File: config.mk
export PLATFORM = asap7
export DESIGN_NAME = sync_fifo_param
export DESIGN_NICKNAME = d
export VERILOG_FILES = /design/src/rtl/fifo_pkg.sv /design/src/rtl/fifo_regfile.sv /design/src/rtl/sync_fifo_param.sv
export SDC_FILE = /design/constraint.sdc
export NUM_CORES = 1
export LEC_CHECK = 0
export ABC_AREA = 0
export BUFFER_PORTS_ARGS = -buffer_cell BUFx2_ASAP7_75t_R
export CORE_MARGIN = 1.2
export CORE_UTILIZATION = 60
export CORNER = TC
export CTS_CLUSTER_SIZE = 12
export DETAILED_ROUTE_END_ITERATION = 8
export MAX_ROUTING_LAYER = M5
export PLACE_DENSITY = 0.93
export REMOVE_ABC_BUFFERS = 1
export SYNTH_ARGS = -nofsm -noshare
export SYNTH_HDL_FRONTEND = slang
export SYNTH_SLANG_ARGS = --single-unit
File: constraint.sdc
# times in ps, capacitances in fF
create_clock -name clk -period 410 [get_ports clk]
set_input_delay 20.5 -clock clk [delete_from_list [all_inputs] [get_ports clk]]
set_output_delay 20.5 -clock clk [all_outputs]
set_load 0.5 [all_outputs]
File: src/rtl/fifo_pkg.sv
// Shared types and sizing helpers for the single-clock and CDC FIFO family.
package fifo_pkg;

    typedef struct packed {
        logic overflow;
        logic underflow;
    } fifo_err_t;

    function automatic int unsigned ptr_width(input int unsigned depth);
        return (depth > 32'd1) ? $clog2(depth) : 32'd1;
    endfunction

    // Occupancy needs one extra bit so that a full FIFO (count == DEPTH) is representable.
    function automatic int unsigned cnt_width(input int unsigned depth);
        return $clog2(depth) + 32'd1;
    endfunction

endpackage

File: src/rtl/fifo_regfile.sv
// DATA_WIDTH x DEPTH storage: one synchronous write port, one asynchronous read port.
module fifo_regfile #(
    parameter int DATA_WIDTH = 37,
    parameter int DEPTH      = 4,
    parameter int ADDR_W     = 2
) (
    input  logic                  clk,
    input  logic                  we,
    input  logic [ADDR_W-1:0]     waddr,
    input  logic [DATA_WIDTH-1:0] wdata,
    input  logic [ADDR_W-1:0]     raddr,
    output logic [DATA_WIDTH-1:0] rdata
);

    logic [DATA_WIDTH-1:0] mem_r [DEPTH];

    // Storage is deliberately not reset; readers gate the output while empty.
    always_ff @(posedge clk) begin
        if (we) begin
            mem_r[waddr] <= wdata;
        end
    end

    assign rdata = mem_r[raddr];

endmodule

File: src/rtl/sync_fifo_param.sv
// Single-clock show-ahead FIFO with occupancy count, thresholds, flush and sticky error flags.
module sync_fifo_param
    import fifo_pkg::*;
#(
    parameter int DATA_WIDTH = 37,
    parameter int DEPTH      = 4,
    parameter int AF_LEVEL   = DEPTH - 1,
    parameter int AE_LEVEL   = 1
) (
    input  logic                          clk,
    input  logic                          rstn,
    input  logic                          push,
    input  logic [DATA_WIDTH-1:0]         din,
    output logic                          full,
    input  logic                          pop,
    output logic [DATA_WIDTH-1:0]         dout,
    output logic                          empty,
    output logic                          almost_full,
    output logic                          almost_empty,
    output logic [cnt_width(DEPTH)-1:0]   count,
    input  logic                          flush,
    input  logic                          clr_err,
    output logic                          overflow,
    output logic                          underflow
);

    localparam int PTR_W = ptr_width(DEPTH);
    localparam int CNT_W = cnt_width(DEPTH);

    logic [PTR_W-1:0]      wr_ptr_r;
    logic [PTR_W-1:0]      rd_ptr_r;
    logic [CNT_W-1:0]      count_r;
    fifo_err_t             err_r;
    logic                  push_ok_s;
    logic                  pop_ok_s;
    logic [DATA_WIDTH-1:0] rdata_s;

    // Status flags decode straight from the count register so they track it with no lag.
    assign full         = (count_r == CNT_W'(DEPTH));
    assign empty        = (count_r == {CNT_W{1'b0}});
    assign almost_full  = (count_r >= CNT_W'(AF_LEVEL));
    assign almost_empty = (count_r <= CNT_W'(AE_LEVEL));
    assign count        = count_r;
    assign overflow     = err_r.overflow;
    assign underflow    = err_r.underflow;

    assign push_ok_s = push && !full && !flush;
    assign pop_ok_s  = pop && !empty && !flush;

    fifo_regfile #(
        .DATA_WIDTH (DATA_WIDTH),
        .DEPTH      (DEPTH),
        .ADDR_W     (PTR_W)
    ) u_regfile (
        .clk   (clk),
        .we    (push_ok_s),
        .waddr (wr_ptr_r),
        .wdata (din),
        .raddr (rd_ptr_r),
        .rdata (rdata_s)
    );

    // Show-ahead output: head entry while occupied, zero otherwise.
    always_comb begin
        if (empty) begin
            dout = {DATA_WIDTH{1'b0}};
        end else begin
            dout = rdata_s;
        end
    end

    // Pointer and occupancy update; flush outranks any push/pop in the same cycle.
    always_ff @(posedge clk or negedge rstn) begin
        if (!rstn) begin
            wr_ptr_r <= {PTR_W{1'b0}};
            rd_ptr_r <= {PTR_W{1'b0}};
            count_r  <= {CNT_W{1'b0}};
        end else if (flush) begin
            wr_ptr_r <= {PTR_W{1'b0}};
            rd_ptr_r <= {PTR_W{1'b0}};
            count_r  <= {CNT_W{1'b0}};
        end else begin
            if (push_ok_s) begin
                wr_ptr_r <= wr_ptr_r + PTR_W'(1);
            end
            if (pop_ok_s) begin
                rd_ptr_r <= rd_ptr_r + PTR_W'(1);
            end
            case ({push_ok_s, pop_ok_s})
                2'b10:   count_r <= count_r + CNT_W'(1);
                2'b01:   count_r <= count_r - CNT_W'(1);
                default: count_r <= count_r;
            endcase
        end
    end

    // Sticky error flags: a new event in the same cycle as clr_err keeps the flag set.
    always_ff @(posedge clk or negedge rstn) begin
        if (!rstn) begin
            err_r <= '{overflow: 1'b0, underflow: 1'b0};
        end else begin
            err_r.overflow  <= (push && full && !flush)  || (err_r.overflow  && !clr_err);
            err_r.underflow <= (pop  && empty && !flush) || (err_r.underflow && !clr_err);
        end
    end

endmodule

==> out/results.ini, run 1 <==
[sta]
period_share_pct = 93.1
fin_hold_ws_ps = 7.06
hold_viol = 0
max_slew.worst_pin.slew_ps = 205
period_minus_slack_ps = 382
rsz0062_at_grt = no
slew_headroom_pct = 35.9
clock.fmax_mhz = 2620
setup_viol = 0
fin_skew_ps = 5.75
finalMaxSlewViolations = 0

[die]
die_y_um = 16.0
die-area_um2 = 257
ios = 89
die_width_um = 16.0
rows = 49
initial_utilization_pct = 62.1
core_um2 = 179

[drt]
via_per_inst = 7.30
first_pass_iters = 4
wire_per_inst_um = 1.96
routed-wl-m4_um = 278
drc = 0
wl_m3_um = 1200
routed_wl_um = 2340
vias = 8707
drt-initial-drc-count = 238
ant_nets = 0
drt-m2-wl_um = 804

[layout]
n_fill_cell = 864
post_route_cells_drive_above_1_share_pct = 44.4
final_nets = 1126
antenna_cells = 0
area_growth_pct = 17.6
fin_cells = 1193
layout_common_cells = BUFx2 (238), DFFHQNx1 (148), INVx1 (119)
mostFrequentLayoutCell = BUFx2

[power]
leakagePower_nw = 118
max-vdd-ir-drop_v = 0.00351
powerDensity_nw_per_um2 = 11200

[placement]
hpwl_um = 1320
dp.cells = 1015
io_buffers = 88
place_congestion = 0.592

[cts]
clock_latency_ps = 85
cts-root-buf = BUFx4
cts_tree = built
post-cts-setup-buffer-count = 0
clk_pin_slew_ps = 15
clock_sinks = 157
htreeDepth = 4
cts_buffers = 17
cts_max_path_buffers = 2

[job]
max_cap_viol_count = 0

[global_route]
grt_max_degree = 99
globalRouteOverflowTotal = 0
grt_use_total_pct = 14.2
grt_first_pass_wirelength_um = 3740
first_global_vias = 8094

[setup_path]
cp_max_fo = 98
cp.arrival_ps = 361
r2r.worst_path.cells = 6
slowest_delay_ps = 65
path_buf_inv = 2
endpoint_kind = output pin
worstPathCellList = BUFx6f -> NAND2x1 -> OA211x2 -> OA21x2 -> BUFx2
crit_required_ps = 390
path_class = flop to output pin
crit_family = buffers and inverters
worstSetupStartpointType = flop
slowest_stage = DFFASRHQNx1
path_depth = 5

[logic_synthesis]
synth_xor_area_share_pct = 0.301
synth_cell_type_count = 32
syn-cell-area_um2 = 111
synthAdderAreaFrac_pct = 0
synth_compound_area_share_pct = 29.1
synth.ff_latch_count = 157
yosys_warnings = 1
avgSynthCellArea_um2 = 0.126
synth_comb_area_leader = compound AO/OA/AOI/OAI gates
syn-instance-count = 886
synthSimpleGateAreaFrac_pct = 16.8
yosysSeqAreaShare_pct = 41.8

[min_path]
hold_depth = 5
hold_path.class = input port to flop

[outcome]
status = completed

-- registers in the layout, indices dropped and copies added, names as in the netlist --
name             cells
count                3
overflow             1
wr_ptr_r             2
u_regfile.mem_r    148
rd_ptr_r             2
underflow            1
-- synth_stat cells (all sizes together) --
| library cell | count | share of area (%) |
|---|---|---|
| AO21 | 115 | 9.5 |
| NOR2 | 2 | 0.21 |
| OA211 | 77 | 8.1 |
| NAND2 | 78 | 6.2 |
| AND4 | 4 | 0.37 |
| AOI21 | 38 | 4.0 |
| AO32 | 2 | 0.21 |
| BUF | 79 | 6.8 |
| AND2 | 3 | 0.29 |
| OAI21 | 1 | 0.10 |
| OR3 | 43 | 3.4 |
| XNOR2 | 1 | 0.16 |
| AOI22 | 1 | 0.13 |
| INV | 126 | 5.1 |
| XOR2 | 1 | 0.14 |
| DFFHQN | 148 | 39 |
| AND3 | 78 | 6.1 |
| OR4 | 2 | 0.18 |
| OA33 | 1 | 0.13 |
| TIEHI | 1 | 0.039 |
| DFFASRHQN | 9 | 3.1 |
| OA21 | 76 | 7.0 |
-- power by group --
group	switching [mW]	leakage, nW	internal [mW]
sequential	0.0571	35.2	0.623
clock	0.168	7.71	0.256
combinational	0.152	74.9	0.213
-- routing by layer --
| metal | vias up | global-route usage (%) | share of wire (%) |
|---|---|---|---|
| M7 | - | - | 0 |
| M2 | 4682 | 24.3 | 34 |
| M4 | 70 | 2.58 | 12 |
| M6 | 0 | - | 0 |
| M3 | 580 | 23.6 | 51 |
| M5 | 0 | 2.32 | 2.2 |
| M1 | 3375 | - | - |
-- kinds of logic after synthesis --
family | after synthesis
compound gates | 311
xor+xnor | 2
buf+inv | 205
flops | 157
other cells | 1
simple gates | 210
-- metrics by stage --
step	utilization, %	cell area [um2]	setup TNS [ps]	worst slack (ps)	power, mW
final	73.0	131	0	28.2	1.47
after CTS	72.9	131	0	16.2	1.46
after detailed placement	64.0	115	0	59.7	1.01
after global placement	64.0	115	0	66.3	1.01
after floorplan	-	104	-52509	-340	0.968
after global routing	73.0	131	0	18.7	1.50
-- worst reg2reg max path, stage delays in order, from the launching register on --
cell and delay (ps):
DFFASRHQNx1 79, INVx3 25, OR3x2 42, BUFx3 92, AOI21x1 47, AO21x1 27
BUFx2 19
-- layout make-up --
type	instances	area (um2)	area share [%]
multi-input combinational	523	51.5	39.3
sequential	157	46.6	35.6
clock buffer	29	5.22	3.99
timing repair buffer	249	18.6	14.2
inverter	126	5.69	4.34
tap	98	2.86	2.18
clock inverter	2	0.146	0.111
tie	9	0.394	0.301
-- repair_timing --
action	in CTS	in global routing
hold buffers	145	2
setup endpoints to repair	0	1
hold endpoints to repair	165	3
resized for setup	0	1
-- path summary, 6_finish.rpt --
kind	startpoint	end	slack, ps
max	rd_ptr_r[0]	dout[26]	28
min	din[32]	u_regfile.mem_r[1][32]	7
max reg2reg	count[1]	u_regfile.mem_r[0][7]	73
min reg2reg	u_regfile.mem_r[1][16]	u_regfile.mem_r[1][16]	65
max in group asynchronous	rstn	rd_ptr_r[0]	377
min in group asynchronous	rstn	overflow	11
(Power assumes the default switching activity.)
==> run 2, diff against run 1 <==
--- a/config.mk
+++ b/config.mk
@@ -8,13 +8,12 @@
 export ABC_AREA = 0
 export BUFFER_PORTS_ARGS = -buffer_cell BUFx2_ASAP7_75t_R
 export CORE_MARGIN = 1.2
-export CORE_UTILIZATION = 60
+export CORE_UTILIZATION = 50
 export CORNER = TC
 export CTS_CLUSTER_SIZE = 12
 export DETAILED_ROUTE_END_ITERATION = 8
 export MAX_ROUTING_LAYER = M5
-export PLACE_DENSITY = 0.93
-export REMOVE_ABC_BUFFERS = 1
+export PLACE_DENSITY = 0.81
 export SYNTH_ARGS = -nofsm -noshare
 export SYNTH_HDL_FRONTEND = slang
 export SYNTH_SLANG_ARGS = --single-unit
==> out/results.ini, run 2 (synthesis gave the netlist of run 1 again) <==
[placement]
place_area_um2 = 115  ; about the same
hpwl_um = 1330  ; +0.67%
io_buffers = 88  ; unchanged
preCtsSetupSlack_ps = 70.3  ; +10.6 ps
place_congestion = 0.561  ; -5.1%
dp.cells = 1024  ; +0.89%

[drt]
vias = 8530  ; -2.0%
drt-initial-drc-count = 207  ; -13%
wire_per_inst_um = 1.97  ; +0.73%
via_per_inst = 7.12  ; -2.4%
drt-m2-wl_um = 880  ; +9.5%
ant_nets = 0  ; unchanged
routed-wl-m4_um = 270  ; -2.9%
drc = 0  ; unchanged
routed_wl_um = 2360  ; +1.2%
wl_m3_um = 1150  ; -3.8%
first_pass_iters = 4  ; unchanged

[sta]
finalMaxSlewViolations = 0  ; unchanged
hold_viol = 0  ; unchanged
slew_headroom_pct = 16.4  ; -20 points
fin_setup_tns_ps = 0  ; unchanged
setup_viol = 0  ; unchanged
period_share_pct = 99.4  ; +6.3 points
fin_ws_ps = 2.36  ; -25.8 ps
rsz0062_at_grt = no
max_slew.worst_pin.slew_ps = 268  ; +62.4 ps
fin_skew_ps = 4.96  ; -0.793 ps
period_minus_slack_ps = 408  ; +25.8 ps
fin_hold_ws_ps = 3.84  ; -3.22 ps
clock.fmax_mhz = 2450  ; -6.3%

[global_route]
grt_use_total_pct = 12.5  ; -1.7 points
gr-usage-m3_pct = 19.5  ; -4.1 points
use_m2_pct = 22.6  ; -1.7 points
grt_max_degree = 109  ; +10%
grt_util_m4_pct = 2.65  ; +0.075 points
top_usage_layer = M2
globalRouteOverflowTotal = 0  ; unchanged
grt_first_pass_wirelength_um = 3820  ; +2.0%
first_global_vias = 8059  ; -0.43%

[setup_path]
path_class = flop to output pin
crit_required_ps = 390  ; about the same
cp.arrival_ps = 387  ; +26 ps
endpoint_kind = output pin
cp_max_fo = 108  ; +10%
worstSetupStartpointType = flop

[cts]
cts_tree = built
clock_latency_ps = 84  ; about the same
clock_sinks = 157  ; unchanged
cts_max_path_buffers = 2  ; unchanged
cts_buffers = 17  ; unchanged
htreeDepth = 4  ; unchanged
clk_pin_slew_ps = 16  ; about the same
cts-root-buf = BUFx4

[layout]
ff_latch_area_um2 = 46.6  ; unchanged
post_route_cells_drive_above_1_share_pct = 44.0  ; -0.35 points
largest_reg_flops = 148  ; unchanged
mostFrequentLayoutCell = BUFx2
antenna_cells = 0  ; unchanged
multi_input_area_um2 = 51.4  ; about the same
area_growth_pct = 18.3
fin_cells = 1198  ; +0.42%
regMostFlops = u_regfile.mem_r
design_area_um2 = 132  ; +0.58%
n_fill_cell = 1105  ; +28%
layout_common_cells = BUFx2 (231), DFFHQNx1 (148), INVx1 (119)
fin_util_pct = 60.8  ; -12 points
final_nets = 1121  ; -0.44%

[die]
ios = 89  ; unchanged
die-area_um2 = 300  ; +17%
core_um2 = 217  ; +21%
die_width_um = 17.3  ; +8.1%
rows = 54  ; +10%
initial_utilization_pct = 51.4  ; -11 points
die_y_um = 17.3  ; +8.1%

[power]
leakagePower_nw = 119  ; +0.89%
max-vdd-ir-drop_v = 0.00375  ; +6.7%
power_mw = 1.53  ; +4.2%
powerDensity_nw_per_um2 = 11600  ; +3.6%

[job]
max_cap_viol_count = 0  ; unchanged

[min_path]
hold_path.class = input port to flop

[outcome]
status = completed

-- run 2: area by class of cell --
type / count / share of cell area, %
tie: 9 / 0.299
sequential: 157 / 35.4
inverter: 126 / 4.32
clock inverter: 3 / 0.199
timing repair buffer: 244 / 13.8
tap: 108 / 2.39
clock buffer: 28 / 4.60
multi-input combinational: 523 / 39.1
-- run 2: path summary, 6_finish.rpt --
check | startpoint | endpoint | slack, ps | cells after the start
max | rd_ptr_r[0] | dout[14] | 2 | 5
min | flush | wr_ptr_r[1] | 4 | 5
max reg2reg | count[1] | u_regfile.mem_r[0][24] | 57 | 6
min reg2reg | u_regfile.mem_r[1][19] | u_regfile.mem_r[1][19] | 65 | 2
max in group asynchronous | rstn | rd_ptr_r[1] | 374 | 6
min in group asynchronous | rstn | count[0] | 13 | 6
-- run 2: metal layers --
metal  share of wire, %  vias up
M7                    0        -
M6                    0        0
M5                  2.4        0
M4                   11       62
M3                   49      564
M2                   37     4539
M1                    -     3365
-- run 2: repair_timing --
item	in CTS	in global routing
setup buffers	0	0
hold buffers	142	1
gates resized for setup	0	2
setup endpoints to repair	0	27
hold endpoints to repair	166	1
-- run 2: worst max-delay path: stages (launching register included) --
cell         delay (ps)
DFFASRHQNx1          65
BUFx6f               44
NAND2x1              47
OA211x2              34
OA21x2               23
BUFx2                17
-- run 2: report_power, final --
part	switching, mW	internal [mW]
clock	0.177	0.311
sequential	0.0557	0.622
combinational	0.151	0.213
==> run 3, diff against run 2 <==
--- a/config.mk
+++ b/config.mk
@@ -12,6 +12,7 @@
 export CORNER = TC
 export CTS_CLUSTER_SIZE = 12
 export DETAILED_ROUTE_END_ITERATION = 8
+export GPL_ROUTABILITY_DRIVEN = 0
 export MAX_ROUTING_LAYER = M5
 export PLACE_DENSITY = 0.81
 export SYNTH_ARGS = -nofsm -noshare
==> constraint.sdc (replaced) <==
# times in ps, capacitances in fF
create_clock -name clk -period 410 [get_ports clk]
set_input_delay 82 -clock clk [delete_from_list [all_inputs] [get_ports clk]]
set_output_delay 82 -clock clk [all_outputs]
set_load 0.5 [all_outputs]
==> out/results.ini, run 3 (synthesis gave the netlist of run 1 again) <==
[layout]
antenna_cells = 0  ; unchanged
largest_reg_flops = 148  ; unchanged
layout_common_cells = DFFHQNx1 (148), INVx1 (118), BUFx2 (90)
post_route_cells_drive_above_1_share_pct = 37.2  ; -6.8 points
mostFrequentLayoutCell = DFFHQNx1
area_growth_pct = 11.6
regMostFlops = u_regfile.mem_r
final_nets = 994  ; -11%
fin_util_pct = 57.4  ; -3.4 points
n_fill_cell = 1111  ; +0.54%

[power]
powerDensity_nw_per_um2 = 12300  ; +6.3%
power_mw = 1.53  ; +0.28%
leakagePower_nw = 115  ; -3.0%
max-vdd-ir-drop_v = 0.00363  ; -3.2%

[drt]
drc = 0  ; unchanged
via_per_inst = 7.52  ; +5.7%
drt-initial-drc-count = 227  ; +9.7%
wire_per_inst_um = 2.13  ; +7.9%
ant_nets = 0  ; unchanged
vias = 8065  ; -5.5%
first_pass_iters = 5  ; +1
routed_wl_um = 2280  ; -3.4%

[placement]
hpwl_um = 1370  ; +3.1%
io_buffers = 88  ; unchanged

[setup_path]
worstSetupStartpointType = flop
worstPathCellList = BUFx3 -> BUFx8 -> NAND2x1 -> OA211x2 -> OA21x2 -> BUFx2
path_class = flop to output pin
crit_required_ps = 328  ; -61 ps
r2r.worst_path.cells = 5  ; -1
cp.arrival_ps = 317  ; -70 ps
r2r_slack_ps = 95  ; +38 ps
slowest_delay_ps = 74  ; +9 ps
r2r_end = u_regfile.mem_r[3][23]
r2r_start = count[0]
slowest_stage = DFFASRHQNx1
endpoint_kind = output pin
cp_max_fo = 15  ; -86%

[sta]
setup_viol = 0  ; unchanged
period_share_pct = 97.2  ; -2.2 points
finalMaxSlewViolations = 0  ; unchanged
hold_viol = 0  ; unchanged
clock.fmax_mhz = 2510  ; +2.3%
period_minus_slack_ps = 399  ; -8.98 ps
slew_headroom_pct = 54.5  ; +38 points
fin_hold_ws_ps = 6.01  ; +2.18 ps
max_slew.worst_pin.slew_ps = 145  ; -122 ps
fin_skew_ps = 5.19  ; +0.230 ps

[cts]
clock_sinks = 157  ; unchanged
htreeDepth = 4  ; unchanged
cts_max_path_buffers = 2  ; unchanged
cts_tree = built
clk_pin_slew_ps = 18  ; +3 ps
cts_buffers = 17  ; unchanged
cts-root-buf = BUFx4
clock_latency_ps = 84  ; about the same

[die]
die_width_um = 17.3  ; unchanged
die-area_um2 = 300  ; unchanged
core_um2 = 217  ; unchanged
initial_utilization_pct = 51.4  ; unchanged
rows = 54  ; unchanged
ios = 89  ; unchanged
die_y_um = 17.3  ; unchanged

[outcome]
status = completed

[min_path]
hold_path.class = input port to async pin

[global_route]
grt_max_degree = 125  ; +15%
first_global_vias = 7081  ; -12%
grt_use_total_pct = 11.5  ; -1.0 points
grt_first_pass_wirelength_um = 3460  ; -9.3%
globalRouteOverflowTotal = 0  ; unchanged

[job]
max_cap_viol_count = 0  ; unchanged

==> run 3: changes by cell type in the layout (fill, tap and decap cells not counted), moves of 3 or more <==
| cell | delta |
|---|---|
| BUFx3 | +11 |
| NAND2x1 | -3 |
| BUFx2 | -141 |
| NAND2x2 | +3 |
| BUFx24 | +3 |
==> run 3: worst max path at each step <==
stage / startpoint / endpoint / slack, ps / cells after the start
after floorplan: rd_ptr_r[0] / dout[10] / 112 / 6
after global placement: count[1] / u_regfile.mem_r[3][24] / 73 / 5
after detailed placement: count[1] / u_regfile.mem_r[3][24] / 69 / 5
after CTS: count[0] / dout[0] / 4 / 5
after global routing: rd_ptr_r[0] / dout[20] / -1 / 5
final: rd_ptr_r[0] / dout[1] / 11 / 6
==> run 3: worst max-delay path, delay by kind of cell, from the launching register on <==
| family | cells | cell delay (ps) |
|---|---|---|
| AO/OA/AOI/OAI | 2 | 60 |
| buffers and inverters | 3 | 86 |
| flip-flops | 1 | 74 |
| AND/OR/NAND/NOR | 1 | 10 |
==> run 3: final cells by class <==
class,instances,area [um2],area share (%)
Multi-Input combinational cell,523,51.6,41.6
Tie cell,9,0.394,0.317
Timing Repair Buffer,117,9.87,7.94
Tap cell,108,3.15,2.53
Sequential cell,157,46.6,37.5
Clock buffer,30,6.79,5.47
Inverter,126,5.70,4.59
Clock inverter,2,0.146,0.117
==> run 3: per-stage QoR <==
step	std cells	cell area (um2)	setup slack, ps	setup TNS, ps
floorplan	894	112	112	0
global placement	1031	116	72.9	0
detailed placement	1031	116	69.3	0
CTS	1066	123	4.43	0
global route	1072	124	-1.23	-1.31
finish	1072	124	11.3	0
==> run 3: what timing repair did <==
action,4_1_cts,5_1_grt
setup buffers,2,3
cloned,0,3
endpoints found under the setup margin,39,37
hold buffers,1,0
pin swaps,0,0
endpoints found under the hold margin,9,0
resized for setup,2,6
==> run 3: per-layer routing <==
metal	GRT usage [%]	routed length (um)	vias up
M2	20.9	878	4341
M6	-	0	0
M3	17.5	1100	544
M1	-	-	3113
M7	-	0	-
M4	2.52	248	67
M5	2.22	56	0
==> run 3: report_power, final <==
part	internal [mW]	switching (mW)	total (mW)
clock	0.350	0.175	0.525
combinational	0.188	0.141	0.329
sequential	0.622	0.0571	0.680
